==> src/rtl/seg_ctrl_pkg.sv <==
// ----------------------------------------------------------------------------
// seg_ctrl_pkg
//   Shared definitions for the display-sharing blocks.
//   - seg_state_e   : controller state encoding (IDLE / SHOW / GAP)
//   - SEG_OFF       : all-segments-off pattern for the downstream blanking mux
//   - seg_cnt_width : width of a down-counter that must hold dwell-1 and gap-1
// ----------------------------------------------------------------------------
package seg_ctrl_pkg;

    typedef enum logic [1:0] {
        ST_IDLE = 2'd0,
        ST_SHOW = 2'd1,
        ST_GAP  = 2'd2
    } seg_state_e;

    // Active-low segments: every segment dark.
    localparam logic [6:0] SEG_OFF = 7'b1111111;

    // Width that holds max(dwell, blank) without truncation.
    function automatic int seg_cnt_width(input int dwell, input int blank);
        int biggest;
        biggest = (dwell > blank) ? dwell : blank;
        return $clog2(biggest + 1);
    endfunction

endpackage

==> src/rtl/seg_rr_pick.sv <==
// ----------------------------------------------------------------------------
// seg_rr_pick
//   Combinational round-robin picker: returns the first set request at or
//   after rrPtr, wrapping from N_REQ-1 back to 0 (works for any N_REQ >= 2,
//   power of two or not).
// Ports
//   req      in  N_REQ  request vector
//   rrPtr    in  ID_W   highest-priority index this round (must be < N_REQ)
//   anyReq   out 1      at least one request is set
//   winnerId out ID_W   chosen index (0 when anyReq is low)
// ----------------------------------------------------------------------------
module seg_rr_pick #(
    parameter int N_REQ = 4,
    parameter int ID_W  = $clog2(N_REQ)
) (
    input  logic [N_REQ-1:0] req,
    input  logic [ID_W-1:0]  rrPtr,
    output logic             anyReq,
    output logic [ID_W-1:0]  winnerId
);

    // One extra bit so base+offset never overflows before the wrap.
    localparam int SUM_W = ID_W + 1;

    // (base + off) mod N_REQ; base and off are both < N_REQ so one subtract suffices.
    function automatic logic [ID_W-1:0] wrap_add(input logic [ID_W-1:0] base, input int off);
        logic [SUM_W-1:0] sum;
        sum = {1'b0, base} + SUM_W'(off);
        if (sum >= SUM_W'(N_REQ)) begin
            sum = sum - SUM_W'(N_REQ);
        end else begin
            sum = sum;
        end
        return sum[ID_W-1:0];
    endfunction

    // Scan from the farthest offset down so the nearest set request is written last and wins.
    always_comb begin
        logic [ID_W-1:0] idx_s;
        anyReq   = 1'b0;
        winnerId = '0;
        idx_s    = '0;
        for (int off = N_REQ - 1; off >= 0; off--) begin
            idx_s = wrap_add(rrPtr, off);
            if (req[idx_s]) begin
                anyReq   = 1'b1;
                winnerId = idx_s;
            end else begin
                anyReq   = anyReq;
            end
        end
    end

endmodule

==> src/rtl/seg_display_arbiter.sv <==
// ----------------------------------------------------------------------------
// seg_display_arbiter
//   Shares one two-digit hex display between N_REQ requesters. The winner of a
//   round-robin pick is shown for DWELL_CYCLES clocks (longer while hold is
//   high), then the display goes dark for BLANK_CYCLES clocks before the next
//   pick. An owner that drops its request leaves immediately. All outputs are
//   registered.
// Ports
//   clk        in  1        system clock, rising edge
//   rst_n      in  1        asynchronous active-low reset
//   req        in  N_REQ    per-requester display request (level)
//   reqData    in  8*N_REQ  byte i is requester i's value
//   hold       in  1        keep the current owner past its dwell time
//   grant      out N_REQ    one-hot current owner, zero when none
//   activeId   out ID_W     current owner, or last owner when grant is zero
//   dispValue  out 8        value for the hex decoder
//   dispBlank  out 1        1 = display dark
// ----------------------------------------------------------------------------
module seg_display_arbiter
    import seg_ctrl_pkg::*;
#(
    parameter int N_REQ        = 4,
    parameter int DWELL_CYCLES = 50_000_000,
    parameter int BLANK_CYCLES = 5_000_000
) (
    input  logic                 clk,
    input  logic                 rst_n,
    input  logic [N_REQ-1:0]     req,
    input  logic [8*N_REQ-1:0]   reqData,
    input  logic                 hold,
    output logic [N_REQ-1:0]     grant,
    output logic [$clog2(N_REQ)-1:0] activeId,
    output logic [7:0]           dispValue,
    output logic                 dispBlank
);

    localparam int ID_W  = $clog2(N_REQ);
    localparam int CNT_W = seg_cnt_width(DWELL_CYCLES, BLANK_CYCLES);

    localparam bit               HAS_GAP    = (BLANK_CYCLES > 0);
    localparam logic [CNT_W-1:0] DWELL_LOAD = CNT_W'(DWELL_CYCLES - 1);
    localparam logic [CNT_W-1:0] GAP_LOAD   = CNT_W'((BLANK_CYCLES > 0) ? BLANK_CYCLES - 1 : 0);
    localparam logic [CNT_W-1:0] CNT_ONE    = {{(CNT_W-1){1'b0}}, 1'b1};
    localparam logic [ID_W-1:0]  LAST_ID    = ID_W'(N_REQ - 1);
    localparam logic [ID_W-1:0]  ID_ONE     = {{(ID_W-1){1'b0}}, 1'b1};
    localparam logic [N_REQ-1:0] GRANT_ONE  = {{(N_REQ-1){1'b0}}, 1'b1};

    seg_state_e              state_q, state_d;
    logic [CNT_W-1:0]        cnt_q, cnt_d;
    logic [ID_W-1:0]         rr_ptr_q, rr_ptr_d;
    logic [N_REQ-1:0]        grant_q, grant_d;
    logic [ID_W-1:0]         active_id_q, active_id_d;
    logic [7:0]              disp_value_q, disp_value_d;
    logic                    disp_blank_q, disp_blank_d;

    logic [N_REQ-1:0][7:0]   req_bytes_s;
    logic [ID_W-1:0]         owner_next_s;
    logic [ID_W-1:0]         pick_ptr_s;
    logic [ID_W-1:0]         winner_s;
    logic                    any_req_s;
    logic                    owner_drop_s;
    logic                    dwell_done_s;
    logic                    take_s;

    assign req_bytes_s  = reqData;
    assign owner_drop_s = ~req[active_id_q];
    assign dwell_done_s = (cnt_q == '0) && ~hold;

    // Index after the current owner, wrapping at N_REQ.
    assign owner_next_s = (active_id_q == LAST_ID) ? '0 : active_id_q + ID_ONE;

    // While showing, a gapless hand-over must already see the advanced pointer.
    assign pick_ptr_s = (state_q == ST_SHOW) ? owner_next_s : rr_ptr_q;

    seg_rr_pick #(
        .N_REQ (N_REQ),
        .ID_W  (ID_W)
    ) u_pick (
        .req      (req),
        .rrPtr    (pick_ptr_s),
        .anyReq   (any_req_s),
        .winnerId (winner_s)
    );

    // State, counter, pointer and output registers.
    always_ff @(posedge clk or negedge rst_n) begin
        if (!rst_n) begin
            state_q      <= ST_IDLE;
            cnt_q        <= '0;
            rr_ptr_q     <= '0;
            grant_q      <= '0;
            active_id_q  <= '0;
            disp_value_q <= 8'h00;
            disp_blank_q <= 1'b1;
        end else begin
            state_q      <= state_d;
            cnt_q        <= cnt_d;
            rr_ptr_q     <= rr_ptr_d;
            grant_q      <= grant_d;
            active_id_q  <= active_id_d;
            disp_value_q <= disp_value_d;
            disp_blank_q <= disp_blank_d;
        end
    end

    // Next state, counter and round-robin pointer; take_s flags a fresh grant.
    always_comb begin
        state_d  = state_q;
        cnt_d    = cnt_q;
        rr_ptr_d = rr_ptr_q;
        take_s   = 1'b0;
        case (state_q)
            ST_IDLE: begin
                if (any_req_s) begin
                    state_d = ST_SHOW;
                    cnt_d   = DWELL_LOAD;
                    take_s  = 1'b1;
                end else begin
                    state_d = ST_IDLE;
                end
            end
            ST_SHOW: begin
                // A dropped request overrides hold; hold only stretches an expired dwell.
                if (owner_drop_s || dwell_done_s) begin
                    rr_ptr_d = owner_next_s;
                    if (HAS_GAP) begin
                        state_d = ST_GAP;
                        cnt_d   = GAP_LOAD;
                    end else if (any_req_s) begin
                        state_d = ST_SHOW;
                        cnt_d   = DWELL_LOAD;
                        take_s  = 1'b1;
                    end else begin
                        state_d = ST_IDLE;
                    end
                end else if (cnt_q != '0) begin
                    cnt_d = cnt_q - CNT_ONE;
                end else begin
                    cnt_d = cnt_q;
                end
            end
            ST_GAP: begin
                if (cnt_q == '0) begin
                    if (any_req_s) begin
                        state_d = ST_SHOW;
                        cnt_d   = DWELL_LOAD;
                        take_s  = 1'b1;
                    end else begin
                        state_d = ST_IDLE;
                    end
                end else begin
                    cnt_d = cnt_q - CNT_ONE;
                end
            end
            default: begin
                state_d = ST_IDLE;
                cnt_d   = '0;
            end
        endcase
    end

    // Next values of the registered outputs.
    always_comb begin
        grant_d      = grant_q;
        active_id_d  = active_id_q;
        disp_value_d = disp_value_q;
        disp_blank_d = disp_blank_q;
        if (take_s) begin
            grant_d      = GRANT_ONE << winner_s;
            active_id_d  = winner_s;
            disp_value_d = req_bytes_s[winner_s];
            disp_blank_d = 1'b0;
        end else if (state_d == ST_SHOW) begin
            // Live tracking of the owner's byte, one clock behind reqData.
            disp_value_d = req_bytes_s[active_id_q];
        end else begin
            // Leaving or outside SHOW: dark display, value frozen, last owner kept.
            grant_d      = '0;
            disp_blank_d = 1'b1;
        end
    end

    assign grant     = grant_q;
    assign activeId  = active_id_q;
    assign dispValue = disp_value_q;
    assign dispBlank = disp_blank_q;

endmodule

==> config.mk <==
export PLATFORM = ihp-sg13g2
export DESIGN_NAME = seg_display_arbiter
export DESIGN_NICKNAME = d
export VERILOG_FILES = /design/src/rtl/seg_ctrl_pkg.sv /design/src/rtl/seg_rr_pick.sv /design/src/rtl/seg_display_arbiter.sv
export SDC_FILE = /design/constraint.sdc
export NUM_CORES = 1
export LEC_CHECK = 0
export BUFFER_PORTS_ARGS = -buffer_cell sg13g2_buf_2
export CELL_PAD_IN_SITES_DETAIL_PLACEMENT = 1
export CELL_PAD_IN_SITES_GLOBAL_PLACEMENT = 1
export CORE_MARGIN = 24
export CORE_UTILIZATION = 42
export DETAILED_ROUTE_END_ITERATION = 7
export GPL_TIMING_DRIVEN = 0
export PLACE_DENSITY = 0.78
export SYNTH_ARGS = -nofsm -noshare
export SYNTH_HDL_FRONTEND = slang
export SYNTH_SLANG_ARGS = --single-unit
export TNS_END_PERCENT = 50
==> constraint.sdc <==
create_clock -name clk -period 1.6 [get_ports clk]
set_input_delay 0.16 -clock clk [delete_from_list [all_inputs] [get_ports clk]]
set_output_delay 0.16 -clock clk [all_outputs]
set_load 0.01 [all_outputs]
==> flow_metrics.tcl, run 1 <==
set metrics [dict create \
    fp-row-count 29 \
    dp_cells 389 \
    max-vdd-ir-drop_mv 5.79 \
    max_slew.worst_pin.slew_ns 0.369 \
    drc_errors 0 \
    drtAntennaViolNets 0 \
    hpwl_microns 10500 \
    grt_pass1_wl_microns 21200 \
    clock_skew_ns 0.00933 \
    wl_per_cell_microns 31.4 \
    fin_cells 459 \
    hp-class "input pin to flop" \
    fmax_mhz 633 \
    end_kind "flop" \
    first_global_vias 3060 \
    tritoncts "done" \
    via_per_inst 6.57 \
    period_share_pct 98.7 \
    cts_hold_buffers 0 \
    rsz0062_at_grt "yes" \
    post-route-util_pct 56.2 \
    ys_types 32 \
    final.setup.tns_ns 0 \
    die_h_microns 161 \
    clkTransAtPathRegs_ns 0.05 \
    cp.arrival_ns 1.69 \
    die_area_sq_um 26000 \
    initial_core_util_pct 43.5 \
    globalRoute.totalOverflow 0 \
    yosys-top-cells-area "dfrbpq_1 41%, mux4_1 12%, o21ai_1 8.3%, mux2_1 5.7%, a21oi_1 4.4%" \
    maxSlewHeadroom_pct 85.3 \
    yosysTopAreaCell "dfrbpq_1" \
    grt_util_metal2_pct 18.1 \
    maxSlewViolCount 0 \
    syn-instance-count 315 \
    status "completed" \
    drtPass1Iterations 4 \
    layout_min_cycle_time_ns 1.58 \
    htree_num_levels 3 \
    total_power_mw 2.10 \
    metal3_usage_pct 11.4 \
    clock_latency_ns 0.24 \
    cts_buffers 9 \
    num_io_pins 54 \
    clock_path_buffers 2 \
    core_area_sq_um 12400 \
    die_w_microns 161 \
    numClockSinks 45 \
    yosysMostFrequentCell "o21ai_1" \
    path_class "flop to flop" \
    postRouteWirelength_microns 14400 \
    maxCapViolations 0 \
    cp_max_fo 8 \
    gr-max-usage-layer "Metal2" \
    vias 3015 \
    port_buffers 53 \
    whs_ns 0.235 \
    drt_iter0_markers 172 \
    yosys-top-cells-count "49 x o21ai_1, 45 x dfrbpq_1, 26 x a21oi_1" \
    gp_congestion 0.551 \
    p_leak_nw 341 \
    synth_top_area_share_pct 41.0 \
    synth_flop_cell "dfrbpq_1" \
    avgSynthCellArea_sq_um 17.1 \
    setup_violations 0 \
    drive_above_1_share_pct 28.5 \
    grt_max_degree 9 \
    cp.required_ns 1.71 \
    yosysWarnings 1 \
    syn_nets 354 \
    synthesis.area_sq_um 5380 \
    n_fill_cell 826 \
    area_growth_pct 29.0 \
    yosys_register_bits 45 \
    globalRouteTotalUtil_pct 7.22 \
    cp-start-kind "flop" \
    final_hold_viol_count 0 \
    antenna_cells 0 \
    antenna_found_initial 0 \
    cts_root_buffer "buf_4" \
    gr-usage-metal4_pct 0.122 \
    ys_seq_area_share_pct 41.0 \
    power_density_nw_per_um2 302 \
    well_tap_count 0 \
    drv_fanout 0 \
    num-nets-final 497 \
]
-- stage by stage --
stage | area, sq um | worst slack [ns]
after global routing | 6940 | -0.104
final | 6940 | 0.0204
after detailed placement | 6020 | -0.463
after floorplan | 5380 | 0.0771
after global placement | 5860 | -0.196
after CTS | 6380 | 0.00130
-- where the power goes --
part | total [mW] | internal (mW) | switching, mW
registers | 1.49 | 1.49 | 0
clock network | 0.475 | 0.213 | 0.262
logic | 0.131 | 0.0738 | 0.0572
-- path summary, 6_finish.rpt --
| check | from | to | slack (ns) | depth (start not counted) |
|---|---|---|---|---|
| min in group asynchronous | rst_n | cnt_q[7]$_DFFE_PN0P_ | 0.28 | 2 |
| max reg2reg | cnt_q[19]$_DFFE_PN0P_ | cnt_q[8]$_DFFE_PN0P_ | 0.02 | 12 |
| max | cnt_q[19]$_DFFE_PN0P_ | cnt_q[8]$_DFFE_PN0P_ | 0.02 | 12 |
| max in group asynchronous | rst_n | cnt_q[14]$_DFFE_PN0P_ | 0.76 | 4 |
| min | req[2] | cnt_q[24]$_DFFE_PN0P_ | 0.24 | 4 |
| min reg2reg | grant[3]$_DFFE_PN0P_ | grant[3]$_DFFE_PN0P_ | 0.29 | 2 |
-- routing by layer --
metal   part of all wire [%]  routed length (microns)  vias to the layer above
Metal2                    52                     7470                     1421
Metal4                   4.2                      612                        0
Metal5                     0                        0                        -
Metal3                    44                     6330                       85
Metal1                     -                        -                     1509
-- cells by family (layout without fill, tap and decap cells) --
logic type                count (synthesis)  count (layout)  synth area share, %
AOI/OAI and AO/OA                        93              93                 16.7
xor gates and xnor gates                  2               2                0.539
buffers and inverters                    29             173                 4.62
DFF                                      45              45                 41.0
muxes                                    34              34                 17.8
and+or+nand+nor                         112             112                 19.4
-- cell usage in the layout, fill, tap and decap left out, types with 2 or more instances in the layout --
cell type   n
or3_1       2
nand3_1    13
dfrbpq_2   11
buf_4      15
buf_2      69
nand2b_1    7
nand2_1    21
nor2b_1     7
a221oi_1    4
nor4_2      6
nand4_1     2
buf_1      62
a21oi_2     3
inv_1      12
nor4_1      3
nor2_2      3
nor2_1     19
buf_8      13
nor3_1      7
nand2_2     3
a21o_1      6
and3_1      3
o21ai_1    49
mux4_1     17
nand3b_1    2
nor2b_2     2
a22oi_1     8
dfrbpq_1   34
a21oi_1    23
nor3_2      3
mux2_1     17
and2_1      7
xnor2_1     2
-- layout make-up --
| cell class | instances | area [sq um] | area share, % |
|---|---|---|---|
| inverter | 10 | 56.2 | 0.810 |
| clock buffer | 9 | 131 | 1.88 |
| multi-input combinational | 241 | 3000 | 43.2 |
| timing repair buffer | 133 | 1310 | 18.8 |
| sequential | 45 | 2220 | 32.0 |
| buffer | 18 | 207 | 2.98 |
| clock inverter | 3 | 16.3 | 0.235 |
-- worst max-delay path, cell delays in order, from the launching register on --
cell and delay (ns):
dfrbpq_2 0.21, nor4_2 0.17, nand3_1 0.16, buf_1 0.10, buf_2 0.09, nor3_2 0.11
buf_2 0.12, o21ai_1 0.07, buf_2 0.10, buf_8 0.09, and2_1 0.08, o21ai_1 0.09
nand3_1 0.07
-- sequential cells by signal (all words and copies together), names as in the netlist --
register / cells
activeId: 2
dispValue: 8
grant: 4
cnt_q: 26
rr_ptr_q: 2
dispBlank: 1
state_q: 2
-- what timing repair did --
action / CTS / global route
setup buffers: 16 / 45
endpoints found under the setup margin: 42 / 41
pin swaps: 9 / 22
resized for setup: 24 / 39
Power figures use the tool's default switching activity.
==> run 2, diff against run 1 <==
--- a/config.mk
+++ b/config.mk
@@ -13,6 +13,7 @@
 export DETAILED_ROUTE_END_ITERATION = 7
 export GPL_TIMING_DRIVEN = 0
 export PLACE_DENSITY = 0.78
+export REMOVE_ABC_BUFFERS = 1
 export SYNTH_ARGS = -nofsm -noshare
 export SYNTH_HDL_FRONTEND = slang
 export SYNTH_SLANG_ARGS = --single-unit
==> run 2 against run 1 <==
Net effect:
- the run now ends with setup timing unresolved
- die area did not move
- clock power increased by 2%
- highest routed layer is now Metal5
- combinational power about the same
- register-to-register slack worse by 0.09 ns
- critical endpoint is now cnt_q[15]$_DFFE_PN0P_
- clock skew about the same
- largest power group unchanged
- sequential share of layout area down 0.057 points
==> flow_metrics.tcl, run 2 (synthesis results as in run 1) <==
set metrics [dict create \
    maxSlewHeadroom_pct 84.5 \
    clkTransAtPathRegs_ns 0.05 \
    area_growth_pct 29.3 \
    layout_min_cycle_time_ns 1.67 \
    hpwl_microns 10200 \
    max_slew.worst_pin.slew_ns 0.390 \
    setup_ws_ns -0.0666 \
    clock_skew_ns 0.00909 \
    rsz0062_at_grt "yes" \
    gp_congestion 0.558 \
    period_share_pct 104 \
    power_density_nw_per_um2 303 \
    cp_max_fo 7 \
    drt_iter0_markers 339 \
    r2r_start "cnt_q[16]$_DFFE_PN0P_" \
    final_cell_mix "80 x buf_1, 61 x buf_2, 49 x o21ai_1" \
    maxSlewViolCount 0 \
    drtAntennaViolNets 0 \
    failed_checks "setup timing" \
    die_area_sq_um 26000 \
    well_tap_count 0 \
    vias 3206 \
    cts_buffers 9 \
    htree_num_levels 3 \
    p_leak_nw 327 \
    whs_ns 0.139 \
    top_register "cnt_q" \
    via_per_inst 6.84 \
    die_w_microns 161 \
    cp-start-kind "flop" \
    maxCapViolations 0 \
    port_buffers 53 \
    cts_root_buffer "buf_4" \
    globalRouteTotalUtil_pct 7.11 \
    cp.required_ns 1.71 \
    fp-row-count 29 \
    drv_fanout 0 \
    fin_cells 469 \
    antenna_cells 0 \
    num-nets-final 507 \
    drc_errors 0 \
    num_io_pins 54 \
    grt_max_degree 9 \
    drtPass1Iterations 4 \
    clock_latency_ns 0.23 \
    numClockSinks 45 \
    tritoncts "done" \
    largest_register_ffs 26 \
    clock_path_buffers 2 \
    final_hold_viol_count 0 \
    cp.arrival_ns 1.78 \
    drive_above_1_share_pct 27.3 \
    fmax_mhz 600 \
    status "finished, violations left" \
    path_class "flop to flop" \
    first_global_vias 2999 \
    postRouteWirelength_microns 15300 \
    wl_per_cell_microns 32.6 \
    max-vdd-ir-drop_mv 3.79 \
    end_kind "flop" \
    grt_pass1_wl_microns 20900 \
    initial_core_util_pct 43.5 \
    antenna_found_initial 0 \
    dp_cells 380 \
    die_h_microns 161 \
    cts_hold_buffers 0 \
    setup_violations 16 \
    core_area_sq_um 12400 \
    final_common_cell "buf_1" \
    hp-class "input pin to async pin" \
    globalRoute.totalOverflow 0 \
    crit_start "cnt_q[16]$_DFFE_PN0P_" \
]
run 2: cell types whose count changed in the layout (fill, tap and decap cells not counted), moves of 2 or more:
| cell | change |
|---|---|
| buf_2 | -8 |
| buf_1 | +18 |
| buf_8 | -2 |
| buf_4 | +3 |
run 2: area by class of cell:
| cell class | count | area (sq um) |
|---|---|---|
| clock buffers | 9 | 131 |
| clock inverters | 3 | 16.3 |
| fillers | 852 | 5400 |
| inverters | 10 | 54.4 |
| multi-input cells | 241 | 3010 |
| flip-flops and latches | 45 | 2230 |
| repair buffers | 161 | 1520 |
run 2: final timing paths:
check / to / slack (ns) / cells after the start
max: cnt_q[15]$_DFFE_PN0P_ / -0.07 / 10
min: cnt_q[25]$_DFFE_PN0P_ / 0.14 / 1
max reg2reg: cnt_q[15]$_DFFE_PN0P_ / -0.07 / 10
min reg2reg: grant[2]$_DFFE_PN0P_ / 0.29 / 2
max in group asynchronous: dispValue[4]$_DFFE_PN0P_ / 0.86 / 3
min in group clk: cnt_q[24]$_DFFE_PN0P_ / 0.24 / 4
run 2: per-stage QoR:
| step | TNS [ns] | setup slack [ns] | power (mW) | utilization [%] | area [sq um] |
|---|---|---|---|---|---|
| detailed placement | -18.28 | -0.774 | 1.63 | 47.7 | 5890 |
| global placement | -19.05 | -0.871 | 1.62 | 45.9 | 5670 |
| finish | -0.567 | -0.0666 | 2.11 | 56.3 | 6960 |
| floorplan | -4.49 | -0.399 | 1.56 | - | 5190 |
| global route | -2.50 | -0.143 | 2.18 | 56.3 | 6960 |
| CTS | 0 | 0.00653 | 2.11 | 51.4 | 6350 |
run 2: what timing repair did:
item / 4_1_cts / 5_1_grt
pin swaps: 7 / 27
gates resized for setup: 42 / 35
gates cloned: 0 / 0
endpoints found under the setup margin: 45 / 39
setup buffers: 19 / 60
run 2: critical path, stage by stage (launching register included):
cell	delay [ns]
dfrbpq_1	0.21
nor4_2	0.23
nand3_1	0.16
buf_4	0.13
buf_8	0.07
or3_1	0.18
o21ai_1	0.11
buf_4	0.19
o21ai_1	0.07
a221oi_1	0.15
inv_1	0.05
run 2: report_power, final:
group / internal [mW] / switching (mW)
clock network: 0.213 / 0.273
registers: 1.49 / 0
logic: 0.0721 / 0.0601
total: 1.78 / 0.333
run 2: metal layers:
layer	wire (microns)	up-vias	global-route usage [%]
Metal5	23	-	0
Metal4	795	2	0.0869
Metal3	6540	119	11.1
Metal2	7920	1555	18.0
Metal1	-	1530	-
==> run 3, diff against run 2 <==
--- a/config.mk
+++ b/config.mk
@@ -12,7 +12,9 @@
 export CORE_UTILIZATION = 42
 export DETAILED_ROUTE_END_ITERATION = 7
 export GPL_TIMING_DRIVEN = 0
+export MAX_ROUTING_LAYER = Metal4
 export PLACE_DENSITY = 0.78
+export RECOVER_POWER = 25
 export REMOVE_ABC_BUFFERS = 1
 export SYNTH_ARGS = -nofsm -noshare
 export SYNTH_HDL_FRONTEND = slang
==> run 3 against run 2 <==
Net effect:
- the run still ends with setup timing unresolved
- die area unchanged
- critical path depth did not move
- power hardly changed
- cell area decreased by 1.3%
- largest power group unchanged
- count of clock-buffer cells in the layout did not move
- clock skew increased by 0.0033 ns
- utilization decreased by 0.75 points
- global-route usage increased by 2.7 points
- sequential share of layout area increased by 0.46 points
- highest routed layer is now Metal4
- hold slack improved by 0.049 ns
- setup slack got worse by 0.061 ns
- register-to-register slack got worse by 0.06 ns
==> flow_metrics.tcl, run 3 (synthesis results as in run 1) <==
set metrics [dict create \
    end_kind "flop" \
    htree_num_levels 3 \
    cp.buffers_inverters 4 \
    die_area_sq_um 26000 \
    cts_root_buffer "buf_4" \
    rrSetupSlack_ns -0.13 \
    maxSlewViolCount 0 \
    place_area_sq_um 5890 \
    fmax_mhz 579 \
    initial_core_util_pct 43.5 \
    wl_per_cell_microns 33.2 \
    clock_latency_ns 0.23 \
    well_tap_count 0 \
    final_hold_viol_count 0 \
    reg2reg_depth 10 \
    num-nets-final 494 \
    fp-row-count 29 \
    final_cell_mix "69 x buf_1, 58 x buf_2, 49 x o21ai_1" \
    numClockSinks 45 \
    drtPass1Iterations 4 \
    n_fill_cell 839 \
    whs_ns 0.188 \
    drc_errors 0 \
    power_density_nw_per_um2 307 \
    crit_cells 10 \
    p_leak_nw 339 \
    failed_checks "setup timing" \
    clock_path_buffers 2 \
    clkTransAtPathRegs_ns 0.04 \
    setup_violations 7 \
    num_io_pins 54 \
    die_w_microns 161 \
    tritoncts "done" \
    cp-endpoint "cnt_q[15]$_DFFE_PN0P_" \
    globalRoute.totalOverflow 0 \
    final_common_cell "buf_1" \
    maxCapViolations 0 \
    drv_fanout 0 \
    period_share_pct 108 \
    maxSlewHeadroom_pct 84.5 \
    grt_pass1_wl_microns 21000 \
    cp_max_fo 7 \
    crit_chain "nor4_2 -> nand3_1 -> buf_4 -> buf_8 -> or3_1 -> o21ai_1 -> buf_4 -> o21ai_1 -> a221oi_1 -> inv_1" \
    max_stage_delay_ns 0.22 \
    setup_ws_ns -0.127 \
    antenna_found_initial 0 \
    dp_cells 380 \
    die_h_microns 161 \
    r2r_start "cnt_q[16]$_DFFE_PN0P_" \
    post-route-util_pct 55.6 \
    max_slew.worst_pin.slew_ns 0.389 \
    top_register "cnt_q" \
    drt_iter0_markers 256 \
    fin_cells 456 \
    path_class "flop to flop" \
    layout_min_cycle_time_ns 1.73 \
    clock_skew_ns 0.0124 \
    hp-class "input pin to async pin" \
    max-vdd-ir-drop_mv 2.50 \
    final_cell_area_sq_um 6870 \
    postRouteWirelength_microns 15100 \
    crit_start "cnt_q[16]$_DFFE_PN0P_" \
    status "finished, violations left" \
    gp_congestion 0.696 \
    first_global_vias 3025 \
    pre_cts_slack_ns -0.774 \
    rsz0062_at_grt "yes" \
    port_buffers 53 \
    reg2reg_to "cnt_q[15]$_DFFE_PN0P_" \
    antenna_cells 0 \
    hpwl_microns 10200 \
    path_delay_family "simple AND/OR/NAND/NOR gates" \
    grt_max_degree 9 \
    globalRouteTotalUtil_pct 9.85 \
    vias 3126 \
    area_growth_pct 27.6 \
    drive_above_1_share_pct 28.1 \
    largest_register_ffs 26 \
    core_area_sq_um 12400 \
    cts_buffers 9 \
    via_per_inst 6.86 \
    drtAntennaViolNets 0 \
    cp.arrival_ns 1.83 \
    cp.required_ns 1.71 \
    cp-start-kind "flop" \
    cpMaxStageDelayCell "nor4_2" \
    cts_hold_buffers 0 \
]
## run 3: cell count changes in the layout (fill, tap and decap cells not counted), moves of 2 or more
cell   change
buf_1     -11
inv_2      +2
buf_2      -3
inv_1      -2
## run 3: area by class of cell
type,count,area [sq um],area share (%)
clock inverters,3,16.3,0.238
inverters,10,58.1,0.845
repair buffers,148,1430,20.8
multi-input cells,241,3000,43.7
clock buffers,9,131,1.90
flip-flops and latches,45,2230,32.4
## run 3: metrics by stage
stage,setup TNS (ns),total power [mW]
global placement,-19.05,1.62
CTS,0,2.11
floorplan,-4.49,1.56
global route,-2.12,2.17
finish,-0.241,2.11
detailed placement,-18.28,1.63
## run 3: worst min path at each step
| stage | slack [ns] | from | depth (start not counted) | endpoint |
|---|---|---|---|---|
| final | 0.19 | rst_n | 1 | cnt_q[25]$_DFFE_PN0P_ |
| after global routing | 0.16 | rst_n | 1 | cnt_q[25]$_DFFE_PN0P_ |
| after CTS | 0.13 | rst_n | 1 | cnt_q[25]$_DFFE_PN0P_ |
| after detailed placement | 0.28 | grant[1]$_DFFE_PN0P_ | 2 | grant[1]$_DFFE_PN0P_ |
| after global placement | 0.27 | grant[1]$_DFFE_PN0P_ | 2 | grant[1]$_DFFE_PN0P_ |
| after floorplan | 0.26 | rst_n | 0 | activeId[0]$_DFFE_PN0P_ |
## run 3: timing repair
action,CTS,global route
setup endpoints to repair,45,39
setup buffers,19,47
gates resized for setup,42,35
hold endpoints to repair,0,0
pin swaps,7,25
## run 3: power breakdown
group | total, mW | internal, mW | switching (mW)
registers | 1.49 | 1.49 | 0
clock network | 0.486 | 0.213 | 0.273
logic | 0.131 | 0.0716 | 0.0593
total | 2.11 | 1.78 | 0.332
## run 3: worst register-to-register path, stage by stage, from the launching register on
cell and delay, ns:
dfrbpq_1 0.21, nor4_2 0.22, nand3_1 0.14, buf_4 0.13, buf_8 0.08, or3_1 0.18
o21ai_1 0.10, buf_4 0.18, o21ai_1 0.09, a221oi_1 0.21, inv_1 0.06
## run 3: metal layers
layer | GRT usage, % | routed length (microns) | up-vias
Metal3 | 11.1 | 6420 | 108
Metal5 | - | 0 | -
Metal1 | - | - | 1496
Metal2 | 17.9 | 7910 | 1522
Metal4 | 0.0869 | 789 | 0
